[config.mk]
export PLATFORM = asap7
export DESIGN_NAME = traffic_sequencer
export DESIGN_NICKNAME = d
export VERILOG_FILES = /design/src/rtl/traffic_pkg.sv /design/src/rtl/traffic_sequencer_tick_gen.sv /design/src/rtl/traffic_sequencer.sv
export SDC_FILE = /design/constraint.sdc
export NUM_CORES = 1
export LEC_CHECK = 0
export BUFFER_PORTS_ARGS = -buffer_cell BUFx2_ASAP7_75t_R
export CAP_MARGIN = 30
export CELL_PAD_IN_SITES_DETAIL_PLACEMENT = 1
export CELL_PAD_IN_SITES_GLOBAL_PLACEMENT = 2
export CORE_MARGIN = 1
export CORE_UTILIZATION = 40
export CORNER = TC
export CTS_CLUSTER_DIAMETER = 8
export DETAILED_ROUTE_END_ITERATION = 10
export PLACE_DENSITY_LB_ADDON = 0.15
export RECOVER_POWER = 50
export SYNTH_ARGS = -nofsm -noshare
export SYNTH_HDL_FRONTEND = slang
export SYNTH_HIERARCHICAL = 1
export SYNTH_MINIMUM_KEEP_SIZE = 0
export SYNTH_SLANG_ARGS = --single-unit
[constraint.sdc]
# times in ps, capacitances in fF
create_clock -name clk -period 834 [get_ports clk]
set_input_delay 83.4 -clock clk [delete_from_list [all_inputs] [get_ports clk]]
set_output_delay 83.4 -clock clk [all_outputs]
set_load 5 [all_outputs]
[src/rtl/traffic_pkg.sv]
// Shared types and lamp encodings for the traffic-light sequencer.
package traffic_pkg;

    typedef enum logic [1:0] {
        ALLRED = 2'd0,
        GREEN  = 2'd1,
        AMBER  = 2'd2,
        FLASH  = 2'd3
    } phase_t;

    localparam logic [2:0] LAMP_RED = 3'b100;
    localparam logic [2:0] LAMP_AMB = 3'b010;
    localparam logic [2:0] LAMP_GRN = 3'b001;
    localparam logic [2:0] LAMP_OFF = 3'b000;

    // mode[1] set selects amber flash regardless of mode[0]
    localparam logic [1:0] MODE_AUTO  = 2'b00;
    localparam logic [1:0] MODE_STOP  = 2'b01;
    localparam logic [1:0] MODE_FLASH = 2'b10;

endpackage

[src/rtl/traffic_sequencer_tick_gen.sv]
// Free-running clock divider producing a one-cycle tick at TICK_HZ.
module tick_gen #(
    parameter int CLK_HZ  = 27_000_000,
    parameter int TICK_HZ = 2
) (
    input  logic clk,
    input  logic rst,
    output logic tick
);

    localparam int DIV = CLK_HZ / TICK_HZ;
    localparam int CW  = (DIV > 1) ? $clog2(DIV) : 1;

    logic [CW-1:0] cnt;

    assign tick = (cnt == CW'(DIV - 1));

    always_ff @(posedge clk or negedge rst) begin
        if (!rst) begin
            cnt <= '0;
        end else if (tick) begin
            cnt <= '0;
        end else begin
            cnt <= cnt + 1'b1;
        end
    end

endmodule

[src/rtl/traffic_sequencer.sv]
// Self-timed traffic-light sequencer: rotates green/amber/all-red over N approaches.
// state  | meaning
// ALLRED | every approach red; clearance or stop hold
// GREEN  | active approach green, others red
// AMBER  | active approach amber, others red
// FLASH  | all approaches flash amber on the tick
module traffic_sequencer
    import traffic_pkg::*;
#(
    parameter int N_APPROACH = 4,
    parameter int CLK_HZ     = 27_000_000,
    parameter int TICK_HZ    = 2,
    parameter int GREEN_T    = 20,
    parameter int AMBER_T    = 6,
    parameter int ALLRED_T   = 2,
    parameter int MAX_HOLD_T = 40
) (
    input  logic                          clk,
    input  logic                          rst,
    input  logic [1:0]                    mode,
    input  logic                          hold,
    output logic [3*N_APPROACH-1:0]       semaforos,
    output logic [$clog2(N_APPROACH)-1:0] active_idx,
    output logic [1:0]                    phase,
    output logic                          tick_o
);

    localparam int IW    = $clog2(N_APPROACH);
    localparam int T_MAX = (GREEN_T > AMBER_T)
                         ? ((GREEN_T > ALLRED_T) ? GREEN_T : ALLRED_T)
                         : ((AMBER_T > ALLRED_T) ? AMBER_T : ALLRED_T);
    localparam int TW    = $clog2(T_MAX + 1);
    localparam int HW    = (MAX_HOLD_T > 0) ? $clog2(MAX_HOLD_T + 1) : 1;

    phase_t                  state, state_d;
    logic [TW-1:0]           timer, timer_d;
    logic [IW-1:0]           idx_d, idx_inc;
    logic [HW-1:0]           hcnt, hcnt_d;
    logic                    toggle, toggle_d;
    logic                    tick, timer_end;
    logic [3*N_APPROACH-1:0] lamp_d;

    tick_gen #(.CLK_HZ(CLK_HZ), .TICK_HZ(TICK_HZ)) u_tick (
        .clk  (clk),
        .rst  (rst),
        .tick (tick)
    );

    assign tick_o    = tick;
    assign phase     = state;
    assign timer_end = (timer <= TW'(1));
    assign idx_inc   = (active_idx == IW'(N_APPROACH - 1)) ? '0 : active_idx + 1'b1;

    always_ff @(posedge clk or negedge rst) begin
        if (!rst) begin
            state      <= ALLRED;
            timer      <= TW'(ALLRED_T);
            active_idx <= '0;
            hcnt       <= '0;
            toggle     <= 1'b1;
            semaforos  <= {N_APPROACH{LAMP_RED}};
        end else begin
            state      <= state_d;
            timer      <= timer_d;
            active_idx <= idx_d;
            hcnt       <= hcnt_d;
            toggle     <= toggle_d;
            semaforos  <= lamp_d;
        end
    end

    always_comb begin
        state_d  = state;
        timer_d  = timer;
        idx_d    = active_idx;
        hcnt_d   = hcnt;
        toggle_d = toggle;
        if (mode[1]) begin
            state_d = FLASH;
            if (state != FLASH) begin
                toggle_d = 1'b1;
            end else if (tick) begin
                toggle_d = ~toggle;
            end
        end else begin
            case (state)
                FLASH: begin
                    idx_d = '0;
                    if (ALLRED_T == 0 && mode == MODE_AUTO) begin
                        state_d = GREEN;
                        timer_d = TW'(GREEN_T);
                        hcnt_d  = '0;
                    end else begin
                        state_d = ALLRED;
                        timer_d = TW'(ALLRED_T);
                    end
                end
                ALLRED: begin
                    // Stop mode keeps the clearance timer primed for a clean restart
                    if (mode == MODE_STOP) begin
                        timer_d = TW'(ALLRED_T);
                    end else if (tick) begin
                        if (timer_end) begin
                            state_d = GREEN;
                            timer_d = TW'(GREEN_T);
                            hcnt_d  = '0;
                        end else begin
                            timer_d = timer - 1'b1;
                        end
                    end
                end
                GREEN: begin
                    if (tick) begin
                        if (mode == MODE_STOP) begin
                            state_d = AMBER;
                            timer_d = TW'(AMBER_T);
                        end else if (hold && hcnt < HW'(MAX_HOLD_T)) begin
                            hcnt_d = hcnt + 1'b1;
                        end else if (timer_end) begin
                            state_d = AMBER;
                            timer_d = TW'(AMBER_T);
                        end else begin
                            timer_d = timer - 1'b1;
                        end
                    end
                end
                AMBER: begin
                    if (tick) begin
                        if (timer_end) begin
                            idx_d = idx_inc;
                            if (ALLRED_T == 0 && mode == MODE_AUTO) begin
                                state_d = GREEN;
                                timer_d = TW'(GREEN_T);
                                hcnt_d  = '0;
                            end else begin
                                state_d = ALLRED;
                                timer_d = TW'(ALLRED_T);
                            end
                        end else begin
                            timer_d = timer - 1'b1;
                        end
                    end
                end
                default: state_d = ALLRED;
            endcase
        end
    end

    always_comb begin
        lamp_d = {N_APPROACH{LAMP_RED}};
        case (state)
            GREEN:   lamp_d[3*int'(active_idx) +: 3] = LAMP_GRN;
            AMBER:   lamp_d[3*int'(active_idx) +: 3] = LAMP_AMB;
            FLASH:   lamp_d = toggle ? {N_APPROACH{LAMP_AMB}} : {N_APPROACH{LAMP_OFF}};
            default: lamp_d = {N_APPROACH{LAMP_RED}};
        endcase
    end

endmodule
Word-level counts from Yosys, hierarchy flattened. Cells that the tools add are included.

Output and inout bits: 17. Logic and storage cells: 97. Bits of input ports: 5. Bits in registers: 52.

Equality and inequality tests: 25. Order comparisons: 2. Shift operators: 3. Multiplexer cells: 37. Bitwise gates (word level): 7. Add/subtract/negate cells: 5. Multipliers: 1. Reduce and logical (&&, ||, !) cells: 10.

Operator list (count): variable part select 3 x 33 -> 12 bit (first input constant) (2); 2-to-1 mux 5 bit (9); 2-to-1 mux 6 bit (6); one-hot mux 12 bit (3 select lines) (1); negator 4 -> 33 bit (1); variable shift 3 x 33 -> 12 bit (first input constant) (1); 2-to-1 mux 2 bit (13); adder 24 x 1 -> 24 bit (second input constant) (1); == test 24 bit (second input constant) (1); 2-to-1 mux 24 bit (1); != test 3 bit (second input constant) (8); one-hot mux 5 bit (4 select lines) (1); != test 2 bit (second input constant) (9); AND 8 bit (2); AND reduction 8 bit (2); one-hot mux 6 bit (2 select lines) (1); 2-to-1 mux 11 bit (1); != test 4 bit (second input constant) (2); OR 4 bit (2); one-hot mux 2 bit (4 select lines) (1); adder 6 x 1 -> 6 bit (second input constant) (1); == test 2 bit (second input constant) (3); less-than comparator 6 bit (second input constant) (1); nonzero test 2 bit (3); 14 further kinds (17).

Logic depth before layout (Yosys ltp). Gate-level depths: netlist of run 1.

Depth after elaboration: 7. Depth in mapped cells: 9. Depth with buffers taken out: 8.

Modules after synthesis. The synthesis of run 1 kept the hierarchy.

Modules (own cells, without submodules): traffic_sequencer (cells an instance 175, seq. area each 10.614 µm², area an instance 24.042 µm², times used 1); tick_gen (cells an instance 116, seq. area each 9.098 µm², area an instance 18.487 µm², times used 1).

Worst setup path after synthesis of run 1. Ideal clock, no wire load.

Path type: register -> register. From: register u_tick.cnt[18]. To: register hcnt[2]. Library setup time: 22.5 ps. Stages on the path, launching flop included: 10. Data required time: 811.5 ps. Clock period less this slack: 432.0 ps. Arrival time: 409.5 ps. Slack: 402.0 ps. Buffers on the path: 1. Cells stage by stage: DFFASRHQNx1 OR5x1 OR5x1 OR5x1 NOR2x1 BUFx6f AND4x1 NAND2x1 OR4x1 NAND2x1.

Longest elaborated chain between the ends: 3. Elaborated cells between the ends (all ways): 4. Those cells by class: 3 x eq/ne; 1 x reduce/logical.

RTL lines: from (decl) (line traffic_sequencer_tick_gen.sv:14) `logic [CW-1:0] cnt;`; from (signal assigned) (line traffic_sequencer_tick_gen.sv:24) `cnt <= cnt + 1'b1;`; == test 24 bit * (line traffic_sequencer_tick_gen.sv:16) `assign tick = (cnt == CW'(DIV - 1));`; net tick_o (line traffic_sequencer.sv:25) `output logic tick_o`; != test 2 bit (no source line); AND reduction 8 bit (no source line) *; to (signal assigned) (line traffic_sequencer.sv:66) `hcnt <= hcnt_d;`; to (decl) (line traffic_sequencer.sv:38) `logic [HW-1:0] hcnt, hcnt_d;`.

The timed path passes the listed nets; every way through them passes the cells marked *. A chain may end at the register's enable or synchronous reset.

Final worst setup path of run 1.
From: register u_tick.cnt[18]. To: output tick_o.

Longest elaborated chain between the ends: 1.

RTL lines (line): == test 24 bit (traffic_sequencer_tick_gen.sv:16); to (decl) (traffic_sequencer.sv:25).

Every way passes these cells.

==> results of run 1 <==
==> state kept, by name, indices dropped and copies added (netlist names) <==
name        flops
u_tick/cnt     24
semaforos      12
toggle          1
hcnt            6
active_idx      2
phase           2
timer           5
==> where the power goes <==
group	total (mW)	switching (mW)	internal, mW
Clock	0.0363	0.0247	0.0115
Sequential	0.0804	0.0137	0.0667
Combinational	0.0770	0.0440	0.0330
Total	0.194	0.0824	0.111
==> through the flow <==
stage / area, sq um / cells / hold WS [ps] / setup slack (ps) / util (%)
2_1_floorplan: 44.7 / 341 / 56.7 / 402 / -
3_3_place_gp: 46.8 / 422 / 61.6 / 408 / 45.7
3_5_place_dp: 46.8 / 422 / 62.9 / 399 / 45.7
4_1_cts: 47.5 / 430 / 44.6 / 359 / 46.4
5_1_grt: 47.5 / 430 / 43.3 / 347 / 46.4
6_report: 47.5 / 430 / 47.8 / 363 / 46.4
==> worst max-delay path, cell delays in order, from the launching register on <==
cell                     delay (ps)
DFFASRHQNx1_ASAP7_75t_R          90
OR5x1_ASAP7_75t_R                61
OR5x1_ASAP7_75t_R                48
OR5x1_ASAP7_75t_R                47
NOR2x1_ASAP7_75t_R               38
BUFx2_ASAP7_75t_R                43
==> cell type report <==
class                   count  area (sq um)  share of cell area [%]
clock inverters             2         0.175                   0.368
inverters                  40          1.87                    3.93
multi-input cells         183          19.3                    40.5
flip-flops and latches     52          19.7                    41.5
repair buffers             21          1.53                    3.22
clock buffers               6         0.539                    1.14
well taps                  74          2.16                    4.54
tie cells                  52          2.27                    4.79
==> layer usage <==
metal | vias to the layer above | track usage [%] | part of all wire (%)
M4 | 17 | 1.68 | 6.7
M1 | 1088 | - | -
M6 | 0 | 0 | 0
M2 | 1622 | 15.5 | 43
M3 | 99 | 12.6 | 48
M7 | - | 0 | 0
M5 | 0 | 1.68 | 2.1
==> how the worst min path moves through the flow <==
stage,start,to,slack [ps],cells after the start
2_1_floorplan,rst,semaforos[11]$_DFF_PN1_,57,0
3_3_place_gp,timer[3]$_DFFE_PN0P_,timer[3]$_DFFE_PN0P_,62,1
3_5_place_dp,timer[3]$_DFFE_PN0P_,timer[3]$_DFFE_PN0P_,63,1
4_1_cts,mode[1],phase[0]$_DFFE_PN0P_,45,3
5_1_grt,mode[1],phase[0]$_DFFE_PN0P_,43,3
6_report,mode[1],phase[0]$_DFFE_PN0P_,48,3
==> kinds of logic after synthesis <==
kind of cell,Yosys count,share of synthesized area [%]
and+or+nand+nor,108,24.0
buffers and inverters,54,8.16
adders and majority gates,4,1.23
xor gates and xnor gates,9,3.39
AOI/OAI and AO/OA,62,16.7
DFF,52,46.3
other,2,0.206
==> cell usage after synthesis (3+ instances only) <==
library cell / number
AND2x2_ASAP7_75t_R: 9
AND3x1_ASAP7_75t_R: 18
AND4x1_ASAP7_75t_R: 6
AO21x1_ASAP7_75t_R: 15
AOI21x1_ASAP7_75t_R: 6
BUFx2_ASAP7_75t_R: 6
BUFx6f_ASAP7_75t_R: 5
DFFASRHQNx1_ASAP7_75t_R: 52
INVx1_ASAP7_75t_R: 38
MAJx2_ASAP7_75t_R: 4
NAND2x1_ASAP7_75t_R: 14
NOR2x1_ASAP7_75t_R: 9
OA211x2_ASAP7_75t_R: 6
OA21x2_ASAP7_75t_R: 10
OAI21x1_ASAP7_75t_R: 15
OR2x2_ASAP7_75t_R: 5
OR3x1_ASAP7_75t_R: 17
OR4x1_ASAP7_75t_R: 19
OR5x1_ASAP7_75t_R: 7
XNOR2x2_ASAP7_75t_R: 3
XOR2x2_ASAP7_75t_R: 6
==> impl_results.md, run 1 <==
- Number of storage elements in the synthesis netlist: 52
- Overall Power: slightly below 0.2 mW
- Die area: roughly 150 sq um
- Largest fanout on the critical path: 10
- Fmax achieved: about 2.1 GHz
- Destination of the critical timing path: tick_o
- Pwr per Cell Area: slightly above 4000 nW/um^2
- Flip-flop cell with the highest count after synthesis: DFFASRHQNx1_ASAP7_75t_R
- Average routed wire per standard cell: ~1.8 um
- CP Launch Point: u_tick/cnt[18]$_DFF_PN0_
- CTS resizes: 0
- Number of warning messages in the yosys log: 33
- Clock latency at the later pin of the worst-skew pair: 61 ps
- Critical path startpoint category: flip-flop
- Count of nets left with antenna violations after detail routing: 0
- Number of global-route vias before repair: 2674
- Total clock buffers created by CTS: 5
- Share of synthesized flip-flops with an asynchronous set or reset: 100%
- Fin. max-slew vios: 0
- Reg-to-reg endpoint: hcnt[4]$_DFFE_PN0P_
- Detail Placement HPWL: 545 um
- Clock edge transition at the registers on the reported setup and hold paths: 48 ps
- CTS sink count: 52
- Number of distinct library cell variants in the gate-level netlist after synthesis: 38
- Worst R2R Setup Slack: 395 ps
- Highest-count cells in the layout ignoring fill and taps: DFFASRHQNx1_ASAP7_75t_R (52), TIEHIx1_ASAP7_75t_R (52), INVx1_ASAP7_75t_R (38)
- Cell Rows: 37
- Total vias in the final route: ~2800
- Area grow syn2layout: 11.7%
- Effective utilization at floorplan: 41.5%
- Clock skew: 7.68 ps
- Count of inserted antenna diode cells: 0
- Logic depth of the worst register-to-register path: 8
- Share of synthesized area occupied by flip-flops and latches: 46.3%
- Class of the tightest hold or removal check: in -> reg
- DIE WIDTH: 12.3 um
- Leak pwr: 31.8 nW
- Nets: 360
- Startpoint of the lowest-slack register-to-register path: u_tick/cnt[18]$_DFF_PN0_
- Netlist area before placement: 42.5 sq um
- Clk Tree Root Cell: BUFx2_ASAP7_75t_R
- Hold buffer count at cts: 0
- Number of maximum-capacitance constraint violations: 0
- Core outline area: between 100 and 150 sq um
- Max-slew headroom: a little over 20%
- Number of levels in the clock H-tree: 2
- Critical path class: reg -> out
- Global-route wire length before repair: 1290 um
- Synth area leaders: DFFASRHQNx1_ASAP7_75t_R (46%), OR4x1_ASAP7_75t_R (4.6%), OAI21x1_ASAP7_75t_R (4.1%), INVx1_ASAP7_75t_R (3.9%), AND3x1_ASAP7_75t_R (3.7%)
- Final clock period utilization by the worst path: 56.5%
- Largest area contributor in the netlist: DFFASRHQNx1_ASAP7_75t_R
- Result of the run: complete, no violations
- Mean instance size in the synthesized netlist: 0.146 sq um
- Drt drc: 0
- Top-level port count: 22
- CTS tree: built
- Share of layout cells above drive strength 1: 23.0%
- Total count of hold-check failures in the final report: 0
- Time the final worst path needs with I/O delays and setup: 471 ps
- Routed WL: 758 um
- Post-Syn Instances: about 290
- TritonRoute pass-1 iters: 3
- Worst Tran Pin Value: 253 ps
- Critical Path AT: 388 ps
- Number of setup violations in the final report: 0
- First-iteration detailed-routing DRC count: between 100 and 150
- PortBufs: 21
- Fillers: 689
- Final sum of negative setup slack: 0 ps
- Top-area cell type share of the netlist area: 46.3%
- Residual overflow from global routing: 0
- Unrepaired setup endpoints after global routing: no
- Gpl congestion: roughly 0.51
- Largest net degree at the start of global routing: 53
- Detail Route M4 WL: 51 um
- Maximum clock path buffer count: 2
- Required time of the worst setup path: 751 ps
- M2 wire length: 324 um
- Chip height: 12.3 um
- CP endpoint kind: output port
- # Post-CTS Setup Buffers: 0
- Worst IR drop on VDD: 1.92 mV
- M3 WL: 365 um
- Via/cell ratio: between 6 and 7
- Tot GR Track Use: 6.44%
(Power assumes the default switching activity.)
==> inputs of run 2 (changes only) <==
- CORE_UTILIZATION: 40 -> 38
- clock period: 834 -> 415 ps (I/O delays scaled with it)
==> run 2 against run 1 <==
  * Register-to-register slack worse by 360 ps
  * Clock power is 100% higher
  * Worst hold slack worse by 45 ps
  * Count of clock-buffer cells in the layout stayed put
  * Setup slack worse by 350 ps
  * Combinational power is 110% higher
  * Critical path depth is 1 higher
  * Die area is 4.4% higher
  * Critical path type unchanged
  * Largest cell class unchanged
  * Largest power group is now combinational cells
  * Highest routed layer unchanged
==> impl_results.md, run 2 (same netlist as run 1, synthesis figures left out) <==
- Multi-input logic area: 19.3 sq um (+0.38%)
- Hold buffer count at cts: 0 (unchanged)
- Cell type of the slowest stage on the worst timing path: DFFASRHQNx1_ASAP7_75t_R
- Clock skew: 6.55 ps (-1.13 ps)
- Share of the core filled with cells in the final layout: 45.2% (-1.1 points)
- Gpl congestion: 0.527 (+3.7%)
- Register bank with the most flops: u_tick/cnt
- Max-slew headroom: 49.4% (+29 points)
- Unrepaired setup endpoints after global routing: no
- Core outline area: 108 sq um (+5.4%)
- TritonRoute pass-1 iters: 2 (-1)
- Worst IR drop on VDD: 3.35 mV (+74%)
- Cell occurring most often along the worst timing path: OR5x1_ASAP7_75t_R
- Total clock buffers created by CTS: 5 (unchanged)
- Total count of hold-check failures in the final report: 0 (unchanged)
- Cells traversed along the worst timing path: OR5x1, OR5x1, OR5x1, NOR2x2, BUFx3, BUFx3
- Count of inserted antenna diode cells: 0 (unchanged)
- DIE WIDTH: 12.6 um (+2.2%)
- Number of flip-flops in the largest register: 24 (unchanged)
- Count of nets left with antenna violations after detail routing: 0 (unchanged)
- Average routed wire per standard cell: 1.80 um (+1.9%)
- Leak pwr: 34.5 nW (+8.6%)
- Share of layout cells above drive strength 1: 26.5% (+3.5 points)
- Pwr per Cell Area: 8020 nW/um^2 (+97%)
- Drt drc: 0 (unchanged)
- Detail Placement HPWL: 587 um (+7.8%)
- Via/cell ratio: 6.43 (-2.2%)
- Fmax achieved: 2.50 GHz
- Tot GR Track Use: 6.35% (-0.093 points)
- Reg-to-reg endpoint: hcnt[4]$_DFFE_PN0P_
- Largest net degree at the start of global routing: 36 (-32%)
- Nets: 374 (+3.9%)
- Fin. max-slew vios: 0 (unchanged)
- Clk Tree Root Cell: BUFx2_ASAP7_75t_R
- Area grow syn2layout: 14.9%
- First-iteration detailed-routing DRC count: 120 (+14%)
- Fillers: 712 (+3.3%)
- Clock latency at the later pin of the worst-skew pair: 60 ps (about the same)
- Area used by sequential logic in the layout: 19.7 sq um (unchanged)
- Result of the run: complete, no violations
- Worst Tran Pin Value: 162 ps (-91.5 ps)
- Chip height: 12.6 um (+2.2%)
- Clock edge transition at the registers on the reported setup and hold paths: 49 ps (about the same)
- Largest fanout on the critical path: 8 (-2)
- CP endpoint kind: output port
- Global-route wire length before repair: 1340 um (+4.6%)
- Total vias in the final route: 2867 (+1.5%)
- Maximum clock path buffer count: 2 (unchanged)
- Critical path startpoint category: flip-flop
- Residual overflow from global routing: 0 (unchanged)
- Worst R2R Setup Slack: 34 ps (-361 ps)
- Number of maximum-capacitance constraint violations: 0 (unchanged)
- Time the final worst path needs with I/O delays and setup: 399 ps
- Routed WL: 801 um (+5.7%)
- CTS tree: built
- Final clock period utilization by the worst path: roughly 96%
- Cell Count Post-Placement: 435 (+3.1%)
- Startpoint of the lowest-slack register-to-register path: u_tick/cnt[14]$_DFF_PN0_
- Die area: 158 sq um (+4.4%)
- Critical path class: reg -> out
- Number of levels in the clock H-tree: 2 (unchanged)
- Critical Path AT: 358 ps (-30 ps)
- Biggest cell delay along the critical path: 70 ps (-19 ps)
- Logic depth of the worst register-to-register path: 8 (unchanged)
- PortBufs: 21 (unchanged)
- CTS sink count: 52 (unchanged)
- Class of the tightest hold or removal check: in -> async
- Registers with the highest flip-flop counts: u_tick/cnt: 24 flops, semaforos: 12 flops, hcnt: 6 flops
- Top-level port count: 22 (unchanged)
- Number of global-route vias before repair: 2751 (+2.9%)
- Effective utilization at floorplan: 39.4% (-2.1 points)
- Number of setup violations in the final report: 0 (unchanged)
- Highest-count cells in the layout ignoring fill and taps: DFFASRHQNx1_ASAP7_75t_R (52), TIEHIx1_ASAP7_75t_R (52), INVx1_ASAP7_75t_R (38)
- Overall Power: 0.392 mW (+100%)
- Final sum of negative setup slack: 0 ps (unchanged)
- Required time of the worst setup path: 374 ps (-377 ps)
- Number of cells in the finished layout apart from fillers: 446 (+3.7%)
- Cell Rows: 38 (+2.7%)
[run 2: cell types whose count changed in the layout (fill, tap and decap cells not counted), sizes merged]
| cell | previous run | this run |
|---|---|---|
| BUF | 27 | 41 |
[run 2: how the worst max path moves through the flow]
| stage | startpoint | slack, ps | end |
|---|---|---|---|
| after floorplan | u_tick/cnt[18]$_DFF_PN0_ | 2 | hcnt[2]$_DFFE_PN0P_ |
| after global placement | u_tick/cnt[19]$_DFF_PN0_ | 32 | hcnt[4]$_DFFE_PN0P_ |
| after detailed placement | u_tick/cnt[19]$_DFF_PN0_ | 30 | hcnt[2]$_DFFE_PN0P_ |
| after CTS | u_tick/cnt[14]$_DFF_PN0_ | 6 | tick_o |
| after global routing | u_tick/cnt[10]$_DFF_PN0_ | 2 | tick_o |
| final | u_tick/cnt[14]$_DFF_PN0_ | 16 | tick_o |
[run 2: cell type report]
cell class                 instances  share of cell area (%)
tap                               76                    4.53
sequential                        52                    40.3
clock buffer                       6                    1.10
tie                               52                    4.65
multi-input combinational        183                    39.6
timing repair buffer              35                    5.64
clock inverter                     2                   0.358
inverter                          40                    3.82
[run 2: worst max-delay path: cells and delay by family (launching register included)]
| family | cells | cell delay [ps] |
|---|---|---|
| buffers and inverters | 2 | 56 |
| DFF | 1 | 70 |
| and+or+nand+nor | 4 | 171 |
[run 2: layer usage]
| layer | vias to the layer above | routed length, um | track usage (%) | share of wire, % |
|---|---|---|---|---|
| M7 | - | 0 | 0 | 0 |
| M6 | 0 | 0 | 0 | 0 |
| M5 | 0 | 23 | 1.81 | 2.9 |
| M4 | 19 | 41 | 1.43 | 5.1 |
| M3 | 93 | 385 | 12.6 | 48 |
| M2 | 1639 | 351 | 15.2 | 44 |
| M1 | 1116 | - | - | - |
[run 2: stage by stage]
step / hold slack, ps / instance area, sq um / setup WS, ps
6_report: 2.67 / 48.9 / 15.5
5_1_grt: 1.70 / 48.9 / 1.82
4_1_cts: 2.14 / 48.7 / 5.80
3_5_place_dp: 61.8 / 47.9 / 29.7
3_3_place_gp: 61.5 / 47.9 / 32.1
2_1_floorplan: 14.8 / 44.8 / 2.39
[run 2: where the power goes]
part	total [mW]	internal, mW	switching (mW)
combinational	0.165	0.0683	0.0970
sequential	0.153	0.134	0.0193
clock	0.0731	0.0232	0.0499
total	0.392	0.225	0.166
[run 2: timing repair]
action / 4_1_cts / 5_1_grt
resized for setup: 0 / 1
cloned: 0 / 0
setup buffers: 1 / 2
endpoints found under the setup margin: 1 / 1
pin swaps: 0 / 1
==> inputs of run 3 (changes only) <==
- CORE_MARGIN: 1 -> 2.5
- MAX_ROUTING_LAYER: not set -> M5
==> run 3 against run 2 <==
  * Register-to-register slack worse by 9 ps
  * Sequential power about the same
  * Count of clock-buffer cells in the layout rose by 1
  * Cell count down 0.22%
  * Setup slack worse by 0.090 ps
  * Clock power down 0.5%
  * Power increased by 0.30%
  * First-iteration DRC count fell by 42%
  * Non-clock buffer count fell by 1
  * Routed wire length is 6.6% higher
  * Critical endpoint unchanged
==> impl_results.md, run 3 (same netlist as run 1, synthesis figures left out) <==
- Result of the run: complete, no violations
- Clock edge transition at the registers on the reported setup and hold paths: 48 ps (-2 ps)
- Drt drc: 0 (unchanged)
- Cell Rows: 38 (unchanged)
- Reg-to-reg endpoint: hcnt[2]$_DFFE_PN0P_
- Startpoint of the lowest-slack register-to-register path: u_tick/cnt[14]$_DFF_PN0_
- Biggest cell delay along the critical path: 69 ps (about the same)
- Class of the tightest hold or removal check: in -> reg
- Count of inserted antenna diode cells: 0 (unchanged)
- TritonRoute pass-1 iters: 3 (+1)
- Cell Count Post-Placement: 435 (unchanged)
- Cells traversed along the worst timing path: OR5x1, OR5x1, OR5x1, NOR2x2, BUFx6f, BUFx3
- Share of layout cells above drive strength 1: 26.3% (-0.20 points)
- Min-delay src: mode[1]
- Die area: 243 sq um (+53%)
- Critical path class: reg -> out
- Final sum of negative setup slack: 0 ps (unchanged)
- Top-level port count: 22 (unchanged)
- Global-route wire length before repair: 1380 um (+2.6%)
- Unrepaired setup endpoints after global routing: no
- Number of maximum-capacitance constraint violations: 0 (unchanged)
- Worst IR drop on VDD: 3.47 mV (+3.4%)
- Time the final worst path needs with I/O delays and setup: 400 ps (+0.0899 ps)
- Worst Tran Pin Value: 165 ps (+2.85 ps)
- Critical Path AT: 358 ps (about the same)
- Logic depth of the worst register-to-register path: 8 (unchanged)
- Gpl congestion: 0.606 (+15%)
- First-iteration detailed-routing DRC count: 70 (-42%)
- Detail Route M4 WL: 60 um (+46%)
- Worst-case hold slack: 6.92 ps (+4.25 ps)
- Clock latency at the later pin of the worst-skew pair: 61 ps (about the same)
- Highest-count cells in the layout ignoring fill and taps: DFFASRHQNx1_ASAP7_75t_R (52), TIEHIx1_ASAP7_75t_R (52), INVx1_ASAP7_75t_R (38)
- Core outline area: 108 sq um (unchanged)
- Effective utilization at floorplan: 39.4% (unchanged)
- Share of the core filled with cells in the final layout: 45.2% (-0.067 points)
- Cell occurring most often along the worst timing path: OR5x1_ASAP7_75t_R
- Hold path depth: 3
- Registers with the highest flip-flop counts: u_tick/cnt: 24 flops, semaforos: 12 flops, hcnt: 6 flops
- Tot GR Track Use: 5.53% (-0.82 points)
- Cell type of the slowest stage on the worst timing path: DFFASRHQNx1_ASAP7_75t_R
- Area grow syn2layout: 14.7%
- M3 WL: 425 um (+10%)
- Highest signal layer in the routed design: M5
- Largest net degree at the start of global routing: 36 (unchanged)
- CTS tree: built
- Register bank with the most flops: u_tick/cnt
- Average routed wire per standard cell: 1.92 um (+6.9%)
- Layout Cell Area excl Fill: 48.8 sq um (-0.15%)
- Sum of buffers and inverters on the critical path: 2 (unchanged)
- Clk Tree Root Cell: BUFx2_ASAP7_75t_R
- Maximum clock path buffer count: 2 (unchanged)
- Total count of hold-check failures in the final report: 0 (unchanged)
- Number of flip-flops in the largest register: 24 (unchanged)
- Worst R2R Setup Slack: 25 ps (-9 ps)
- Total vias in the final route: 2935 (+2.4%)
- Via/cell ratio: 6.60 (+2.6%)
- Number of global-route vias before repair: 2703 (-1.7%)
- Number of cells in the finished layout apart from fillers: 445 (-0.22%)
- Largest fanout on the critical path: 8 (unchanged)
- Number of setup violations in the final report: 0 (unchanged)
- PortBufs: 21 (unchanged)
- Critical path startpoint category: flip-flop
- Instance area at placement: 47.9 sq um (unchanged)
- Max-slew headroom: 48.5% (-0.89 points)
- Total clock buffers created by CTS: 5 (unchanged)
- Routed WL: 854 um (+6.6%)
- Required time of the worst setup path: 374 ps (about the same)
- M2 wire length: 350 um (-0.28%)
- Number of levels in the clock H-tree: 2 (unchanged)
- Final clock period utilization by the worst path: 96.3% (about the same)
- Leak pwr: 34.3 nW (-0.65%)
- CTS sink count: 52 (unchanged)
- Residual overflow from global routing: 0 (unchanged)
- Worst hold path endpoint: phase[0]$_DFFE_PN0P_
- Pwr per Cell Area: 8050 nW/um^2 (+0.45%)
- DIE WIDTH: 15.6 um (+24%)
- Clock skew: 8.17 ps (+1.62 ps)
- Nets: 373 (-0.27%)
- Chip height: 15.6 um (+24%)
- CP endpoint kind: output port
- Detail Placement HPWL: 638 um (+8.6%)
- Count of nets left with antenna violations after detail routing: 0 (unchanged)
- Fmax achieved: 2.50 GHz (about the same)
- Fin. max-slew vios: 0 (unchanged)
- Crit-path leading delay family: simple AND/OR/NAND/NOR gates
[run 3: cell count changes in the layout (fill, tap and decap cells not counted), sizes merged]
| cell | change |
|---|---|
| INV | -1 |
[run 3: worst max-delay path by stage]
stage / slack [ps] / endpoint / from / depth (start not counted)
finish: 15 / tick_o / u_tick/cnt[14]$_DFF_PN0_ / 6
detailed placement: 31 / hcnt[2]$_DFFE_PN0P_ / u_tick/cnt[14]$_DFF_PN0_ / 8
global route: 1 / tick_o / u_tick/cnt[18]$_DFF_PN0_ / 6
floorplan: 2 / hcnt[2]$_DFFE_PN0P_ / u_tick/cnt[18]$_DFF_PN0_ / 9
CTS: 2 / tick_o / u_tick/cnt[14]$_DFF_PN0_ / 6
global placement: 39 / hcnt[2]$_DFFE_PN0P_ / u_tick/cnt[14]$_DFF_PN0_ / 8
[run 3: through the flow]
stage	setup slack (ps)	power [mW]
floorplan	2.39	0.303
global placement	39.4	0.326
detailed placement	30.7	0.326
CTS	1.63	0.396
global route	1.02	0.409
finish	15.4	0.393
[run 3: power by group]
part           internal (mW)  switching [mW]  leakage, nW
clock                 0.0240          0.0488        0.750
combinational         0.0677          0.0999         25.2
sequential             0.134          0.0185         8.36
total                  0.226           0.167         34.3
[run 3: worst register-to-register path, stage by stage (launching register included)]
cell                     delay (ps)
DFFASRHQNx1_ASAP7_75t_R          69
OR5x1_ASAP7_75t_R                58
OR5x1_ASAP7_75t_R                48
OR5x1_ASAP7_75t_R                53
NOR2x2_ASAP7_75t_R               18
AND4x2_ASAP7_75t_R               47
NAND2x1_ASAP7_75t_R              22
OR4x1_ASAP7_75t_R                44
NAND2x1_ASAP7_75t_R              15
[run 3: what timing repair did]
action                     4_1_cts  5_1_grt
hold buffers                     0        1
setup endpoints to repair        0        1
setup buffers                    0        1
hold endpoints to repair         0        5
resized for setup                0        3
[run 3: metal layers]
metal	GRT usage [%]	vias to the layer above
M7	-	-
M6	-	0
M5	0.943	0
M4	1.13	16
M3	8.40	135
M2	10.1	1670
M1	-	1114
[run 3: area by class of cell]
cell class	count	area, sq um
Tie cell	52	2.27
Timing Repair Buffer	34	2.70
Inverter	40	1.87
Fill cell	713	59.2
Multi-Input combinational cell	183	19.3
Tap cell	76	2.22
Clock buffer	7	0.612
Clock inverter	1	0.0875
Sequential cell	52	19.7
